## src/rtl/bsg_mem_1rw_sync_mask_write_byte_requester.sv

```systemverilog
// Initiator for a 1rw sync byte-masked memory; responses are buffered in a small FIFO.
// Latency: read accepted in cycle t is presented on data_o/v_o from cycle t+2.
// Backpressure: ready_o drops when buffered plus in-flight reads would exceed resp_els_p.
module bsg_mem_1rw_sync_mask_write_byte_requester #(
    parameter int width_p    = 32,
    parameter int els_p      = 16,
    parameter int resp_els_p = 3,
    localparam int write_mask_width_lp = width_p >> 3,
    localparam int addr_width_lp       = (els_p > 1) ? $clog2(els_p) : 1
) (
    input  logic                           clk_i,
    input  logic                           reset_i,
    input  logic                           v_i,
    input  logic                           w_i,
    input  logic [addr_width_lp-1:0]       addr_i,
    input  logic [width_p-1:0]             data_i,
    input  logic [write_mask_width_lp-1:0] w_mask_i,
    output logic                           ready_o,
    output logic [width_p-1:0]             data_o,
    output logic                           v_o,
    input  logic                           yumi_i,
    output logic                           mem_v_o,
    output logic                           mem_w_o,
    output logic [addr_width_lp-1:0]       mem_addr_o,
    output logic [width_p-1:0]             mem_data_o,
    output logic [write_mask_width_lp-1:0] mem_w_mask_o,
    input  logic [width_p-1:0]             mem_data_i
);

    localparam int cnt_w_lp = $clog2(resp_els_p + 1);
    localparam int ptr_w_lp = (resp_els_p > 1) ? $clog2(resp_els_p) : 1;
    localparam logic [cnt_w_lp:0]   credits_lp  = (cnt_w_lp + 1)'(resp_els_p);
    localparam logic [ptr_w_lp-1:0] ptr_last_lp = ptr_w_lp'(resp_els_p - 1);

    logic [cnt_w_lp-1:0] count_r;
    logic [ptr_w_lp-1:0] wptr_r;
    logic [ptr_w_lp-1:0] rptr_r;
    logic                rd_inflight_r;
    logic [width_p-1:0]  buf_r [resp_els_p];

    logic [cnt_w_lp:0]   used;
    logic                enq;
    logic                deq;

    // Credits count reads in flight so the returning data always has a slot.
    assign used    = {1'b0, count_r} + {{cnt_w_lp{1'b0}}, rd_inflight_r};
    assign ready_o = ~reset_i & (used < credits_lp);

    assign mem_v_o      = v_i & ready_o;
    assign mem_w_o      = w_i;
    assign mem_addr_o   = addr_i;
    assign mem_data_o   = data_i;
    assign mem_w_mask_o = w_mask_i;

    assign v_o    = ~reset_i & (count_r != '0);
    assign data_o = buf_r[rptr_r];

    assign enq = rd_inflight_r & ~reset_i;
    assign deq = yumi_i & v_o;

    always_ff @(posedge clk_i) begin
        if (reset_i) begin
            rd_inflight_r <= 1'b0;
            count_r       <= '0;
            wptr_r        <= '0;
            rptr_r        <= '0;
        end else begin
            rd_inflight_r <= mem_v_o & ~w_i;
            if (enq) begin
                wptr_r <= (wptr_r == ptr_last_lp) ? '0 : wptr_r + 1'b1;
            end
            if (deq) begin
                rptr_r <= (rptr_r == ptr_last_lp) ? '0 : rptr_r + 1'b1;
            end
            case ({enq, deq})
                2'b10:   count_r <= count_r + 1'b1;
                2'b01:   count_r <= count_r - 1'b1;
                default: count_r <= count_r;
            endcase
        end
    end

    // Storage needs no reset; validity is tracked entirely by count_r.
    always_ff @(posedge clk_i) begin
        if (enq) begin
            buf_r[wptr_r] <= mem_data_i;
        end
    end

    always_ff @(posedge clk_i) begin
        if (!reset_i) begin
            assert (!(yumi_i && !v_o));
        end
    end

endmodule

```

## config.mk

```make
export PLATFORM = asap7
export DESIGN_NAME = bsg_mem_1rw_sync_mask_write_byte_requester
export DESIGN_NICKNAME = d
export VERILOG_FILES = /design/src/rtl/bsg_mem_1rw_sync_mask_write_byte_requester.sv
export SDC_FILE = /design/constraint.sdc
export NUM_CORES = 1
export LEC_CHECK = 0
export BUFFER_PORTS_ARGS = -buffer_cell BUFx3_ASAP7_75t_R
export CAP_MARGIN = 25
export CORE_ASPECT_RATIO = 1.1
export CORE_MARGIN = 0.5
export CORE_UTILIZATION = 55
export CORNER = TC
export CTS_CLUSTER_DIAMETER = 20
export DETAILED_ROUTE_END_ITERATION = 16
export MAX_ROUTING_LAYER = M5
export PLACE_DENSITY_LB_ADDON = 0.25
export SYNTH_ARGS = -nofsm -noshare
export SYNTH_HDL_FRONTEND = slang
export SYNTH_SLANG_ARGS = --single-unit
```

## constraint.sdc

```tcl
# times in ps, capacitances in fF
create_clock -name clk_i -period 260 [get_ports clk_i]
set_input_delay 52 -clock clk_i [delete_from_list [all_inputs] [get_ports clk_i]]
set_output_delay 52 -clock clk_i [all_outputs]
set_load 0.5 [all_outputs]
```

## asap7_excerpts/config.mk

```make
# From asap7/config.mk (excerpt)
# The design's config.mk overrides what is set with ?=.
export DONT_USE_CELLS          = *x1p*_ASAP7* *xp*_ASAP7*
export DONT_USE_CELLS          += SDF* ICG*
export MIN_ROUTING_LAYER       ?= M2
export MIN_CLK_ROUTING_LAYER   ?= M4
export MAX_ROUTING_LAYER       ?= M7
```

## asap7_excerpts/tech.lef

```lef
# From asap7/lef/asap7_tech_1x_201209.lef (excerpt)
LAYER M1
  TYPE ROUTING ;
  DIRECTION VERTICAL ;
  PITCH 0.036 ;
  WIDTH 0.018 ;
END M1
LAYER M2
  TYPE ROUTING ;
  DIRECTION HORIZONTAL ;
  WIDTH 0.018 ;
  PITCH 0.045 0.036 ;
END M2
LAYER M3
  TYPE ROUTING ;
  DIRECTION VERTICAL ;
  PITCH 0.036 ;
  WIDTH 0.018 ;
END M3
LAYER M4
  TYPE ROUTING ;
  DIRECTION HORIZONTAL ;
  PITCH 0.048 ;
  WIDTH 0.024 ;
END M4
LAYER M5
  TYPE ROUTING ;
  DIRECTION VERTICAL ;
  PITCH 0.048 ;
  WIDTH 0.024 ;
END M5
LAYER M6
  TYPE ROUTING ;
  DIRECTION HORIZONTAL ;
  PITCH 0.064 ;
  WIDTH 0.032 ;
END M6
LAYER M7
  TYPE ROUTING ;
  DIRECTION VERTICAL ;
  PITCH 0.064 ;
  WIDTH 0.032 ;
  TYPE ROUTING ;
  DIRECTION VERTICAL ;
END M7
# From asap7/lef/asap7sc7p5t_28_R_1x_220121a.lef (excerpt)
SITE asap7sc7p5t
  CLASS CORE ;
  SIZE 0.054 BY 0.270 ;
END asap7sc7p5t
```

## asap7_excerpts/setRC.tcl

```tcl
# From asap7/setRC.tcl (excerpt)
# kohm/um and fF/um, for estimates until the routed wires are extracted.
set_layer_rc -layer M2 -resistance 4.62311E-02 -capacitance 1.84542E-01
set_layer_rc -layer M3 -resistance 3.63251E-02 -capacitance 1.53955E-01
set_layer_rc -layer M4 -resistance 2.03083E-02 -capacitance 1.89434E-01
set_layer_rc -layer M5 -resistance 1.93005E-02 -capacitance 1.71593E-01
set_layer_rc -layer M6 -resistance 1.18619E-02 -capacitance 1.76146E-01
set_layer_rc -layer M7 -resistance 1.25311E-02 -capacitance 1.47030E-01
set_wire_rc -signal -resistance 3.23151E-02 -capacitance 1.73323E-01
set_wire_rc -clock -resistance 5.13971E-02 -capacitance 1.44549E-01
```

## asap7_excerpts/cells.lib

```liberty
/* An excerpt, not the whole library; the values are those that the flow read. It holds, for a
   selection of cell families, the type with the most instances after synthesis of run 1. It also
   covers part of the worst setup path after synthesis of run 1. Delay tables are given for some
   arcs of that path, cut to the rows and columns near its slews and loads. Of an arc's conditions,
   only those that set its delay on the path are kept. The other tables are samples, cut to their
   first index points. Units and nominal conditions, the same in each file, are given once.
   Everything else is left out. */
/* asap7/lib/NLDM/asap7sc7p5t_AO_RVT_TT_nldm_211120.lib.gz */
library (asap7sc7p5t_AO_RVT_TT_nldm_211120) {
  delay_model : table_lookup;
  capacitive_load_unit (1,ff);
  leakage_power_unit : "1pW";
  time_unit : "1ps";
  voltage_unit : "1V";
  nom_temperature : 25;
  nom_voltage : 0.7;
  operating_conditions (PVT_0P7V_25C) {
    process : 1;
    temperature : 25;
    voltage : 0.7;
  }
  lu_table_template (delay_template_7x7_x1) {
    variable_1 : input_net_transition;
    variable_2 : total_output_net_capacitance;
  }
  cell (AO21x1_ASAP7_75t_R) {
    area : 0.08748;
    pin (Y) {
      direction : output;
      function : "(A1 * A2) + (B)";
      max_capacitance : 46.08;
      timing () {
        related_pin : "B";
        timing_sense : positive_unate;
        timing_type : combinational;
        when : "(!A1 * A2)";
        cell_fall (delay_template_7x7_x1) {
          index_1 ("5, 10, 20");
          index_2 ("0.72, 1.44");
          values ( \
            "20.81, 23.8612", \
            "22.0584, 25.1099", \
            "24.6174, 27.6486" \
          );
        }
      }
    }
    pin (A1) {
      direction : input;
      capacitance : 0.556025;
    }
    pin (A2) {
      direction : input;
      capacitance : 0.57002;
    }
    pin (B) {
      direction : input;
      capacitance : 0.570737;
    }
  }
}
/* asap7/lib/NLDM/asap7sc7p5t_INVBUF_RVT_TT_nldm_220122.lib.gz */
library (asap7sc7p5t_INVBUF_RVT_TT_nldm_211120) {
  lu_table_template (delay_template_7x7_x1) {
    variable_1 : input_net_transition;
    variable_2 : total_output_net_capacitance;
  }
  cell (BUFx2_ASAP7_75t_R) {
    area : 0.0729;
    leakage_power () {
      value : 136.426;
    }
    pin (Y) {
      direction : output;
      function : "A";
      max_capacitance : 92.16;
    }
    pin (A) {
      direction : input;
      capacitance : 0.534279;
    }
  }
  cell (BUFx6f_ASAP7_75t_R) {
    area : 0.1458;
    pin (Y) {
      direction : output;
      function : "A";
      max_capacitance : 184.32;
      timing () {
        related_pin : "A";
        timing_sense : positive_unate;
        timing_type : combinational;
        cell_rise (delay_template_7x7_x1) {
          index_1 ("20, 40, 80");
          index_2 ("5.76, 11.52");
          values ( \
            "22.1322, 26.3731", \
            "27.1907, 31.4782", \
            "34.1041, 38.4662" \
          );
        }
      }
    }
    pin (A) {
      direction : input;
      capacitance : 1.20287;
    }
  }
  cell (INVx1_ASAP7_75t_R) {
    area : 0.04374;
    leakage_power () {
      value : 51.1588;
    }
    pin (Y) {
      direction : output;
      function : "!A";
      max_capacitance : 46.08;
    }
    pin (A) {
      direction : input;
      capacitance : 0.619928;
    }
  }
}
/* asap7/lib/NLDM/asap7sc7p5t_OA_RVT_TT_nldm_211120.lib.gz */
library (asap7sc7p5t_OA_RVT_TT_nldm_211120) {
  cell (OA21x2_ASAP7_75t_R) {
    area : 0.10206;
    leakage_power () {
      value : 177.822;
    }
    pin (Y) {
      direction : output;
      function : "(A1 * B) + (A2 * B)";
      max_capacitance : 92.16;
    }
    pin (A1) {
      direction : input;
      capacitance : 0.554684;
    }
    pin (A2) {
      direction : input;
      capacitance : 0.584891;
    }
    pin (B) {
      direction : input;
      capacitance : 0.572654;
    }
  }
}
/* asap7/lib/NLDM/asap7sc7p5t_SEQ_RVT_TT_nldm_220123.lib */
library (asap7sc7p5t_SEQ_RVT_TT_nldm_220123) {
  lu_table_template (delay_template_7x7) {
    variable_1 : input_net_transition;
    variable_2 : total_output_net_capacitance;
  }
  power_lut_template (passive_power_template_7x1) {
    variable_1 : input_transition_time;
  }
  cell (DFFHQNx1_ASAP7_75t_R) {
    area : 0.2916;
    leakage_power () {
      value : 229.737;
    }
    pin (QN) {
      direction : output;
      function : "IQN";
      max_capacitance : 46.08;
      timing () {
        related_pin : "CLK";
        timing_sense : non_unate;
        timing_type : rising_edge;
        cell_rise (delay_template_7x7) {
          index_1 ("5, 10");
          index_2 ("0.72, 1.44");
          values ( \
            "46.8856, 51.7585", \
            "48.6113, 53.4897" \
          );
        }
      }
    }
    pin (CLK) {
      direction : input;
      capacitance : 0.474736;
      internal_power () {
        when : "(!D * !QN)";
        fall_power (passive_power_template_7x1) {
          index_1 ("5, 10, 20");
          values ( \
            "0.573837, 0.570405, 0.564506" \
          );
        }
      }
    }
    pin (D) {
      direction : input;
      capacitance : 0.558822;
    }
    ff (IQN,IQNN) {
      clocked_on : "CLK";
      next_state : "!D";
    }
  }
}
/* asap7/lib/NLDM/asap7sc7p5t_SIMPLE_RVT_TT_nldm_211120.lib.gz */
library (asap7sc7p5t_SIMPLE_RVT_TT_nldm_211120) {
  lu_table_template (delay_template_7x7_x1) {
    variable_1 : input_net_transition;
    variable_2 : total_output_net_capacitance;
  }
  power_lut_template (power_template_7x7_x1) {
    variable_1 : input_transition_time;
    variable_2 : total_output_net_capacitance;
  }
  cell (NAND2x1_ASAP7_75t_R) {
    area : 0.08748;
    pin (Y) {
      direction : output;
      function : "(!A) + (!B)";
      max_capacitance : 46.08;
      timing () {
        related_pin : "B";
        timing_sense : negative_unate;
        timing_type : combinational;
        cell_fall (delay_template_7x7_x1) {
          index_1 ("10, 20, 40, 80");
          index_2 ("0.72, 1.44");
          values ( \
            "8.14373, 10.2745", \
            "10.2158, 13.1088", \
            "12.9037, 16.8992", \
            "15.9811, 21.3879" \
          );
        }
      }
    }
    pin (A) {
      direction : input;
      capacitance : 0.990183;
    }
    pin (B) {
      direction : input;
      capacitance : 0.990331;
    }
  }
  cell (OR5x1_ASAP7_75t_R) {
    area : 0.11664;
    leakage_power () {
      value : 76.8221;
    }
    pin (Y) {
      direction : output;
      function : "(A) + (B) + (C) + (D) + (E)";
      max_capacitance : 46.08;
      internal_power () {
        related_pin : "E";
        rise_power (power_template_7x7_x1) {
          index_1 ("5, 10");
          index_2 ("0.72, 1.44");
          values ( \
            "0.0947458, 0.098496", \
            "0.0929633, 0.0965616" \
          );
        }
      }
    }
    pin (A) {
      direction : input;
      capacitance : 0.516661;
    }
    pin (B) {
      direction : input;
      capacitance : 0.469667;
    }
    pin (C) {
      direction : input;
      capacitance : 0.468006;
    }
    pin (D) {
      direction : input;
      capacitance : 0.468636;
    }
    pin (E) {
      direction : input;
      capacitance : 0.505944;
    }
  }
}
```

The excerpt's cells in the synthesized netlist of run 1
{"cell": "DFFHQNx1", "n": 105, "area_um2": 30.618}
{"cell": "INVx1", "n": 101, "area_um2": 4.418}
{"cell": "BUFx2", "n": 84, "area_um2": 6.124}
{"cell": "OA21x2", "n": 68, "area_um2": 6.940}
{"cell": "OR5x1", "n": 64, "area_um2": 7.465}
{"cell": "AO21x1", "n": 36, "area_um2": 3.149}
{"cell": "NAND2x1", "n": 35, "area_um2": 3.062}
{"cell": "BUFx6f", "n": 14, "area_um2": 2.041}
{"cell": "other types (20)", "n": 129, "area_um2": 13.982}
{"cell": "all cells", "n": 636, "area_um2": 77.799}

Slew, load and delay along the worst setup path after synthesis of run 1
OpenSTA, ideal clock, no wires.
{"block": "synth_path_start", "path_kind": "reg2out", "launch_clock_arrival_ps": 0.0}
{"cell": "DFFHQNx1", "pins": "CLK -> QN", "edge_in_out": "rise -> rise", "in_slew_ps": 0.0, "output_load_fF": 1.20, "arc_delay_ps": 48.4, "out_arrival_ps": 48.4}
{"cell": "BUFx6f", "pins": "A -> Y", "edge_in_out": "rise -> rise", "in_slew_ps": 22.5, "output_load_fF": 8.97, "arc_delay_ps": 25.1, "out_arrival_ps": 73.5}
{"cell": "BUFx4f", "pins": "A -> Y", "edge_in_out": "rise -> rise", "in_slew_ps": 17.6, "output_load_fF": 8.94, "arc_delay_ps": 27.3, "out_arrival_ps": 100.8}
{"cell": "NAND2x1", "pins": "B -> Y", "edge_in_out": "rise -> fall", "in_slew_ps": 23.6, "output_load_fF": 0.40, "arc_delay_ps": 9.3, "out_arrival_ps": 110.1}
{"cell": "OA211x2", "pins": "C -> Y", "edge_in_out": "fall -> fall", "in_slew_ps": 10.4, "output_load_fF": 0.57, "arc_delay_ps": 36.3, "out_arrival_ps": 146.5}
{"cell": "AO21x1", "pins": "B -> Y", "edge_in_out": "fall -> fall", "in_slew_ps": 12.6, "output_load_fF": 0.50, "arc_delay_ps": 21.8, "out_arrival_ps": 168.2}
{"block": "synth_path_end", "t_arrival_ps": 168.2, "required_time_ps": 208.0, "setup_slack_ps": 39.8}

==> summary.txt, run 1 <==
GRT
  – Via count of the first global-routing pass: around 5600
  – Total global routing overflow: 0
  – Wire length of the first global-routing pass: roughly 2.6 mm
  – Total routing resource utilization after global routing: 0.159
  – Largest net degree at the start of global routing: 66

Finish
  – Area used by multi-input combinational logic: ~34 um2
  – Combined flip-flop and latch cell area: between 30 and 40 um2
  – Final nets: between 700 and 800
  – Commonest non-fill, non-tap cells in the layout: INVx1 (101), DFFHQNx1 (99), BUFx3 (94)
  – Relative area change from synthesis to final layout: 8.51%
  – Antenna cells: 0
  – Number of fillers in the final layout: 760
  – Share of final-layout standard cells stronger than drive strength 1: 0.425
  – Commonest non-fill, non-tap cell in the layout: INVx1

Timing
  – Clock tree skew after final layout: around 4.7 ps
  – Setup TNS Final: -1920 ps
  – Fmax: around 3000 MHz
  – Final WS setup: -64.1 ps
  – Worst-case headroom to the max-slew limit: 0.543
  – Max Transition Viols Final: 0
  – Actual transition at the worst max-transition pin: ~150 ps
  – Final setup viols: 35
  – Post-route fraction of the period consumed by the critical path: 1.25
  – Final Hold Fails: 0
  – Setup repair after global routing missed its margin: yes
  – Minimum clock period after layout: about 320 ps
  – Final hold slack: ~13 ps

Power and ir drop
  – Overall power of the completed layout: ~1.3 mW
  – Worst supply voltage drop on vdd: 6650 uV
  – Leakage Power: a little under 80 nW
  – Power per unit of standard cell area: 14900 nW/um2

Clock tree
  – CTS clock-pin slew for the worst setup and hold paths: roughly 32 ps
  – Latest clock arrival within the worst-skew pair: ~70 ps
  – TritonCTS Buffers: 9
  – Clock Sinks: ~110
  – TritonCTS clock tree: built
  – Clock tree root driver cell: BUFx4
  – CTS Buffer Depth: 2
  – Number of H-tree levels: 3

Route
  – Vias per Instance: 8.04
  – Post-detailed-route count of antenna-violating nets: 0
  – Average wire length per cell after detail routing: 2.26 um
  – DRC violation total after the first TritonRoute iteration: about 130
  – Count of unresolved DRC violations after routing: 0
  – Pre-Repair DR Iteration Count: 4
  – Vias after detailed routing: 5979
  – Total routed wirelength: between 1.5 and 2 mm

Worst setup path
  – Slowest stage cell, crit path: DFFHQNx2
  – Data required time at the worst endpoint: a little over 200 ps
  – Kind of critical path: reg -> out
  – Critical path fanouts, max: 8
  – Reg2reg end: buf_r[2][2]
  – Worst Setup End Kind: primary output
  – Startpoint type of the worst setup path: flip-flop
  – Worst path bufs/invs: 3
  – R2R Setup Slk: roughly 3.1 ps
  – Worst R2R Start: rd_inflight_r
  – Biggest cell delay along the critical path: around 67 ps
  – Top cell family by delay on the critical path: flip-flops
  – Number of logic stages on the critical path including buffering: 6
  – Ordered list of cells on the worst path: BUFx6f, BUFx12f, NAND2x1, OA211x2, AO21x1, BUFx3
  – Arr. time, crit path: roughly 270 ps
  – Worst Reg-to-Reg Cells: 4

Yosys
  – Per-instance average area after synthesis: approximately 0.12 um2
  – Distinct cell type count after synthesis: 28
  – Sequential share of the synthesized area: 0.394
  – Post-synthesis net count: 713
  – Cell taking the most area after synthesis: DFFHQNx1
  – Synthesized flop and latch total: roughly 110
  – Post-Synthesis Cell Area: about 80 um2
  – Yosys Warn Count: 1
  – Synth top area share: 0.394
  – Cells after synthesis: about 640
  – Biggest area contributors in the synthesized netlist: DFFHQNx1 (39%), OR5x1 (9.6%), OA21x2 (8.9%)

Status
  – Violated checks: negative setup slack
  – Run status: complete, but fails checks

Die
  – I/O pin count: approximately 150
  – Total die area: ~170 um2
  – DIE HEIGHT: between 10 and 15 um
  – Count of standard-cell rows: 46
  – Width of the die: about 12 um
  – Initial core utilization: 0.555
  – Area of the core region: roughly 140 um2

Placed design
  – Estimated wirelength of the detail-placed design: a little under 1 mm
  – Number of port buffers: a little over 70
  – Gp weighted congestion: 0.582
  – Worst slack at placement: 15.7 ps

Worst hold path
  – Cell depth of the worst min-delay path: 4
  – Worst Hold Class: in -> reg
  – Hold Path Origin: v_i
  – Endpoint, Worst Hold: rd_inflight_r

Job
  – Reported max-cap violation count: 0
Yosys cell counts, drive strengths merged:
cell type	count
AND4	5
OR4	2
AO21	66
OAI21	1
BUF	106
OR5	64
DFFHQN	105
AOI21	3
AND5	32
NAND2	35
OR2	1
NOR3	1
OA211	33
OA21	68
NOR2	2
OR3	1
AND3	2
INV	105
AND2	4
report_power, final:
| group | switching (mW) | leakage, nW | internal [mW] |
|---|---|---|---|
| combinational | 0.118 | 52.6 | 0.198 |
| sequential | 0.0347 | 23.9 | 0.587 |
| clock | 0.167 | 3.07 | 0.156 |
worst min-delay path, delay by kind of cell:
kind / cells / cell delay [ps]
simple gates: 1 / 17
buf+inv: 3 / 31
logic make-up (layout without fill, tap and decap cells):
logic type | Yosys count | in the layout | synth area share
AO/OA/AOI/OAI | 171 | 171 | 0.225
buffers and inverters | 211 | 227 | 0.176
flip-flops | 105 | 105 | 0.394
AND/OR/NAND/NOR | 149 | 149 | 0.206
how the worst max path moves through the flow:
stage / slack, ps / from / to
after floorplan: 40 / flip-flop / data_o[23]
after global placement: 18 / flip-flop / data_o[5]
after detailed placement: 16 / flip-flop / data_o[16]
after CTS: -59 / flip-flop / data_o[5]
after global routing: -71 / flip-flop / data_o[25]
final: -64 / flip-flop / data_o[30]
sequential cells by signal, indices dropped and copies added, names as in the netlist, named ones only:
signal	count
count_r	2
buf_r	96
rptr_r	2
rd_inflight_r	1
wptr_r	2
layer usage:
layer  wire length, um  vias to the layer above  track usage  part of all wire
M2                 593                     3140        0.263              0.35
M5                  50                        0       0.0309             0.030
M3                 835                      475        0.259              0.50
M4                 200                      132       0.0409              0.12
M1                   -                     2232            -                 -
M7                   0                        -            -                 0
M6                   0                        0            -                 0
repair_timing:
item,in CTS,in global routing
resized for setup,4,12
hold endpoints to repair,1,0
setup buffers,6,3
cloned,0,2
hold buffers,1,0
setup endpoints to repair,35,35
pin swaps,3,5
cell type report:
cell class | count | area share
inverter | 105 | 0.0558
sequential | 105 | 0.364
multi-input combinational | 320 | 0.401
timing repair buffer | 106 | 0.121
clock inverter | 3 | 0.00345
clock buffer | 13 | 0.0233
tap | 92 | 0.0318
stage by stage:
step,std cells,area [um2],utilization
floorplan,636,77.8,-
global placement,716,80.2,0.572
detailed placement,716,80.2,0.572
CTS,739,83.3,0.594
global route,744,84.4,0.602
finish,744,84.4,0.602
(Power assumes the default switching activity.)
==> run 2: changes to the inputs <==
Settings changed: ABC_AREA from default to 1, CORE_UTILIZATION 55 to 53.
==> summary.txt, run 2 <==
Timing
  – Final hold slack: 3.47 ps (-9.60 ps)
  – Minimum clock period after layout: 302 ps (-21.8 ps)
  – Clock tree skew after final layout: 4.11 ps (-0.640 ps)
  – Final setup viols: 33 (-5.7%)
  – Actual transition at the worst max-transition pin: 99.5 ps (-46.7 ps)
  – Final Hold Fails: 0 (unchanged)
  – Final WS setup: -42.3 ps (+21.8 ps)
  – Fmax: 3310 MHz (+7.2%)
  – Setup repair after global routing missed its margin: yes
  – Worst-case headroom to the max-slew limit: 0.689 (+0.146)
  – Post-route fraction of the period consumed by the critical path: 1.16 (-0.0837)
  – Max Transition Viols Final: 0 (unchanged)

Power and ir drop
  – Worst supply voltage drop on vdd: 7020 uV (+5.6%)
  – Leakage Power: 68.8 nW (-13%)
  – Cell internal power dissipation: 1.00 mW (+6.8%)
  – Sequential cell fraction of total power: 0.463 (-0.030)
  – Clock power frac: 0.188 (-0.068)
  – Power per unit of standard cell area: 18400 nW/um2 (+23%)
  – Portion of total power attributed to combinational logic: 0.350 (+0.100)
  – Net load switching power: 0.384 mW (+20%)
  – Switching part of the total power: 0.277 (+0.0231)

Yosys
  – Yosys Warn Count: 1 (unchanged)
  – Sequential share of the synthesized area: 0.443 (+0.0492)
  – Commonest cells post-synth: AO21x1 (134), DFFHQNx1 (105), NOR2x1 (97), BUFx2 (54), OAI21x1 (35)
  – Most common cell in the netlist: AO21x1
  – Synthesized flop and latch total: 105 (unchanged)
  – Distinct cell type count after synthesis: 24 (-14%)
  – Top_reg_cell synth: DFFHQNx1
  – Cells after synthesis: 513 (-19%)
  – Per-instance average area after synthesis: 0.135 um2 (+10%)
  – Cell taking the most area after synthesis: DFFHQNx1
  – Async S/R FF share, synth: 0 (unchanged)
  – Post-synthesis net count: 590 (-17%)
  – Biggest area contributors in the synthesized netlist: DFFHQNx1 (44%), AO21x1 (17%), NOR2x1 (12%)
  – Synth top area share: 0.443 (+0.0492)
  – Post-Synthesis Cell Area: 69.2 um2 (-11%)

Worst setup path
  – Arr. time, crit path: 250 ps (-22 ps)
  – Worst Reg-to-Reg Cells: 6 (+2)
  – Slowest stage cell, crit path: DFFHQNx2
  – Ordered list of cells on the worst path: INVx3, BUFx6f, AO21x1, AO21x1, OAI21x1, BUFx3
  – Kind of critical path: reg -> out
  – Worst Setup End Kind: primary output
  – Startpoint type of the worst setup path: flip-flop
  – Biggest cell delay along the critical path: 65 ps (-2 ps)
  – Critical path fanouts, max: 12 (+4)
  – Critical Path Most Common Cell: AO21x1
  – Data required time at the worst endpoint: 208 ps (about the same)

Clock tree
  – TritonCTS clock tree: built
  – Clock Sinks: 105 (unchanged)
  – Latest clock arrival within the worst-skew pair: 65 ps (-3 ps)
  – Number of H-tree levels: 3 (unchanged)
  – Clock tree root driver cell: BUFx4
  – TritonCTS Buffers: 9 (unchanged)
  – CTS Buffer Depth: 2 (unchanged)
  – CTS clock-pin slew for the worst setup and hold paths: 27 ps (-5 ps)

Finish
  – Final nets: 624 (-14%)
  – Post-layout util: 0.588 (-0.0142)
  – Number of flip-flops in the largest register: 96 (unchanged)
  – Register with the most flip-flops: buf_r
  – Relative area change from synthesis to final layout: 9.11%
  – Combined flip-flop and latch cell area: 30.6 um2 (-0.24%)
  – Number of fillers in the final layout: 666 (-12%)
  – Commonest non-fill, non-tap cell in the layout: AO21x1
  – Area used by multi-input combinational logic: 30.3 um2 (-10%)
  – Antenna cells: 0 (unchanged)
  – Commonest non-fill, non-tap cells in the layout: AO21x1 (134), DFFHQNx1 (104), NOR2x1 (97)
  – Share of final-layout standard cells stronger than drive strength 1: 0.288 (-0.137)

Die
  – DIE HEIGHT: 13.0 um (-3.7%)
  – Count of standard-cell rows: 44 (-4.3%)
  – Area of the core region: 128 um2 (-8.5%)
  – Width of the die: 11.9 um (-3.6%)
  – I/O pin count: 153 (unchanged)
  – Initial core utilization: 0.539 (-0.0160)
  – Total die area: 154 um2 (-7.2%)

Status
  – Run status: complete, but fails checks
  – Violated checks: negative setup slack

GRT
  – Total global routing overflow: 0 (unchanged)
  – Largest net degree at the start of global routing: 35 (-47%)
  – Wire length of the first global-routing pass: 1.81 mm (-31%)
  – Total routing resource utilization after global routing: 0.118 (-0.0408)
  – Via count of the first global-routing pass: 4071 (-27%)

Route
  – Vias per Instance: 6.56 (-18%)
  – Top layer in use: M5
  – Vias after detailed routing: 4197 (-30%)
  – Pre-Repair DR Iteration Count: 2 (-2)
  – Routed wl M3: 510 um (-39%)
  – Post-detailed-route count of antenna-violating nets: 0 (unchanged)
  – DRC violation total after the first TritonRoute iteration: 52 (-59%)
  – Count of unresolved DRC violations after routing: 0 (unchanged)
  – M4 Wirelength: 76 um (-62%)
  – Average wire length per cell after detail routing: 1.71 um (-24%)
  – Detailed-routing wirelength on M2: 461 um (-22%)
  – Total routed wirelength: 1.10 mm (-35%)

Placed design
  – Number of port buffers: 72 (unchanged)
  – Estimated wirelength of the detail-placed design: 717 um (-26%)
  – Gp weighted congestion: 0.547 (-6.0%)

Worst hold path
  – Cell depth of the worst min-delay path: 3 (-1)
  – Worst Hold Class: in -> reg

Job
  – Reported max-cap violation count: 0 (unchanged)
run 2: final timing paths:
path	from	end	slack, ps
worst max-delay path	flip-flop	data_o[19]	-42
worst min-delay path	w_i	rd_inflight_r	3
worst max register to register	rd_inflight_r	buf_r[2][17]	31
worst min register to register	rptr_r[0]	rptr_r[0]	59
run 2: cell families after synthesis:
group,after synthesis,share of synthesized area
AOI/OAI and AO/OA,202,0.279
xor gates and xnor gates,1,0.00232
and+or+nand+nor,118,0.158
buffers and inverters,87,0.118
DFF,105,0.443
run 2: area by class of cell:
class,count,share of cell area
clock inverter,1,0.000966
timing repair buffer,99,0.127
sequential,105,0.406
tap,88,0.0340
inverter,11,0.00754
clock buffer,15,0.0220
multi-input combinational,321,0.402
run 2: through the flow:
step                setup TNS [ps]  power (mW)  setup WS [ps]  instance area, um2  cells
floorplan                        0       0.995           29.1                69.2    513
global placement                 0        1.13           26.5                72.4    613
detailed placement               0        1.13           26.0                72.4    613
CTS                          -1357        1.39          -43.5                74.9    636
global route                 -1619        1.43          -52.1                75.5    640
finish                       -1300        1.39          -42.3                75.5    640
run 2: power by group through the flow:
stage | registers, mW | logic [mW] | clock network [mW]
after floorplan | 0.660 | 0.335 | 0
after global placement | 0.663 | 0.464 | 0
after detailed placement | 0.664 | 0.468 | 0
after CTS | 0.642 | 0.480 | 0.265
after global routing | 0.647 | 0.512 | 0.276
final | 0.643 | 0.486 | 0.261
run 2: repair_timing:
item | 4_1_cts | 5_1_grt
hold buffers | 2 | 0
setup buffers | 4 | 3
setup endpoints to repair | 34 | 35
cloned | 1 | 1
resized for setup | 9 | 7
pin swaps | 2 | 4
hold endpoints to repair | 3 | 0
run 2: layer usage:
layer / up-vias / track usage
M3: 184 / 0.176
M4: 115 / 0.0260
M7: - / -
M5: 0 / 0.0330
M6: 0 / -
M1: 1735 / -
M2: 2163 / 0.211
run 2: critical path: cells and delay by family (launching register included):
kind | cells | cell delay (ps)
AOI/OAI and AO/OA | 3 | 58
DFF | 1 | 65
buffers and inverters | 3 | 61
==> run 3: changes to the inputs <==
Settings changed: PLACE_DENSITY from default to 0.81, PLACE_DENSITY_LB_ADDON 0.25 to default.
==> summary.txt, run 3 (same netlist as run 2, synthesis figures left out) <==
Clock tree
  – Clock tree root driver cell: BUFx4
  – Latest clock arrival within the worst-skew pair: 66 ps (about the same)
  – Number of H-tree levels: 3 (unchanged)
  – TritonCTS Buffers: 9 (unchanged)
  – TritonCTS clock tree: built
  – CTS clock-pin slew for the worst setup and hold paths: 30 ps (+2 ps)
  – CTS Buffer Depth: 2 (unchanged)
  – Clock Sinks: 105 (unchanged)

Placed design
  – Estimated wirelength of the detail-placed design: 760 um (+5.9%)
  – Number of port buffers: 72 (unchanged)
  – Worst slack at placement: 20.9 ps (-5.01 ps)
  – Gp weighted congestion: 0.558 (+2.1%)
  – Placed Cells incl. Taps: 614 (+0.16%)
  – Total cell area at the placement stage: 72.3 um2 (-0.12%)

Finish
  – Commonest non-fill, non-tap cell in the layout: AO21x1
  – Relative area change from synthesis to final layout: 11.9%
  – Antenna cells: 0 (unchanged)
  – Commonest non-fill, non-tap cells in the layout: AO21x1 (134), DFFHQNx1 (104), NOR2x1 (97)
  – Number of flip-flops in the largest register: 96 (unchanged)
  – Final standard cell area without fillers: 77.4 um2 (+2.6%)
  – Share of final-layout standard cells stronger than drive strength 1: 0.319 (+0.0314)
  – Register with the most flip-flops: buf_r
  – Post-layout util: 0.603 (+0.0152)
  – Post-route non-filler standard cell count: 664 (+3.8%)
  – Final nets: 648 (+3.8%)

Status
  – Violated checks: negative setup slack
  – Run status: complete, but fails checks

Route
  – Total routed wirelength: 1.13 mm (+3.3%)
  – Count of unresolved DRC violations after routing: 0 (unchanged)
  – Post-detailed-route count of antenna-violating nets: 0 (unchanged)
  – Average wire length per cell after detail routing: 1.70 um (-0.45%)
  – Vias after detailed routing: 4360 (+3.9%)
  – DRC violation total after the first TritonRoute iteration: 110 (+110%)
  – Vias per Instance: 6.57 (+0.13%)
  – Pre-Repair DR Iteration Count: 4 (+2)

Timing
  – Minimum clock period after layout: 304 ps (+1.84 ps)
  – Final Hold Fails: 0 (unchanged)
  – Worst-case headroom to the max-slew limit: 0.692 (+0.00265)
  – Setup TNS Final: -1338 ps (-37.7 ps)
  – Final WS setup: -44.1 ps (-1.84 ps)
  – Fmax: 3290 MHz (-0.60%)
  – Actual transition at the worst max-transition pin: 98.6 ps (-0.847 ps)
  – Post-route fraction of the period consumed by the critical path: 1.17 (+0.00706)
  – Final setup viols: 34 (+3.0%)
  – Final hold slack: 4.33 ps (+0.857 ps)
  – Max Transition Viols Final: 0 (unchanged)
  – Clock tree skew after final layout: 4.35 ps (+0.238 ps)
  – Setup repair after global routing missed its margin: yes

Die
  – I/O pin count: 153 (unchanged)
  – Initial core utilization: 0.539 (unchanged)
  – Count of standard-cell rows: 44 (unchanged)
  – Area of the core region: 128 um2 (unchanged)
  – Width of the die: 11.9 um (unchanged)
  – DIE HEIGHT: 13.0 um (unchanged)
  – Total die area: 154 um2 (unchanged)

GRT
  – Total global routing overflow: 0 (unchanged)
  – Total routing resource utilization after global routing: 0.121 (+0.00333)
  – Largest net degree at the start of global routing: 41 (+17%)
  – Wire length of the first global-routing pass: 1.84 mm (+1.7%)
  – Via count of the first global-routing pass: 4216 (+3.6%)

Power and ir drop
  – Overall power of the completed layout: 1.43 mW (+3.0%)
  – Power per unit of standard cell area: 18500 nW/um2 (+0.39%)
  – Leakage Power: 70.6 nW (+2.6%)
  – Worst supply voltage drop on vdd: 10300 uV (+47%)

Worst setup path
  – Critical path fanouts, max: 14 (+2)
  – Data required time at the worst endpoint: 208 ps (about the same)
  – Arr. time, crit path: 252 ps (+2 ps)
  – Startpoint type of the worst setup path: flip-flop
  – Worst R2R Start: rd_inflight_r
  – Worst Setup End Kind: primary output
  – Kind of critical path: reg -> out

Worst hold path
  – Hold Path Origin: mem_data_i[11]
  – Worst Hold Class: in -> reg

Job
  – Reported max-cap violation count: 0 (unchanged)
==> run 3: cell types whose count changed in the layout (fill, tap and decap cells not counted), sizes merged <==
cell  before  now
BUF      114  137
INV       12   13
==> run 3: path summary, 6_finish.rpt <==
check | cells past startpoint | slack, ps | to
worst max-delay path | 6 | -44 | data_o[12]
worst max register to register | 6 | 20 | buf_r[2][19]
worst min-delay path | 2 | 4 | buf_r[0][11]
worst min register to register | 1 | 56 | flip-flop
==> run 3: critical path: stages (launching register included) <==
cell,delay [ps]
DFFHQNx2,65
INVx3,14
BUFx6f,25
AO21x1,24
AO21x1,25
OAI21x1,10
BUFx3,22
==> run 3: cell type report <==
| class | count | area (um2) |
|---|---|---|
| clock buffers | 14 | 1.91 |
| clock inverters | 2 | 0.175 |
| fillers | 652 | 50.9 |
| inverters | 11 | 0.569 |
| multi-input cells | 321 | 30.4 |
| flip-flops and latches | 105 | 30.6 |
| well taps | 88 | 2.57 |
| repair buffers | 123 | 11.2 |
==> run 3: report_power, final <==
part / internal (mW) / switching (mW) / leakage (nW)
clock network: 0.144 / 0.153 / 2.75
logic: 0.299 / 0.192 / 44.7
registers: 0.593 / 0.0498 / 23.2
==> run 3: timing repair <==
action                     in CTS  in global routing
gates resized for setup        17                  1
gates cloned                    1                  0
hold endpoints to repair        3                 47
setup endpoints to repair      35                 34
hold buffers                    3                 24
pin swaps                       5                  1
setup buffers                   6                  0
==> run 3: per-layer routing <==
layer  track usage  vias up  routed length [um]
M7               -        -                   0
M6               -        0                   0
M5          0.0351        0                  58
M4          0.0345      124                  88
M3           0.187      210                 545
M2           0.202     2243                 440
M1               -     1783                   -
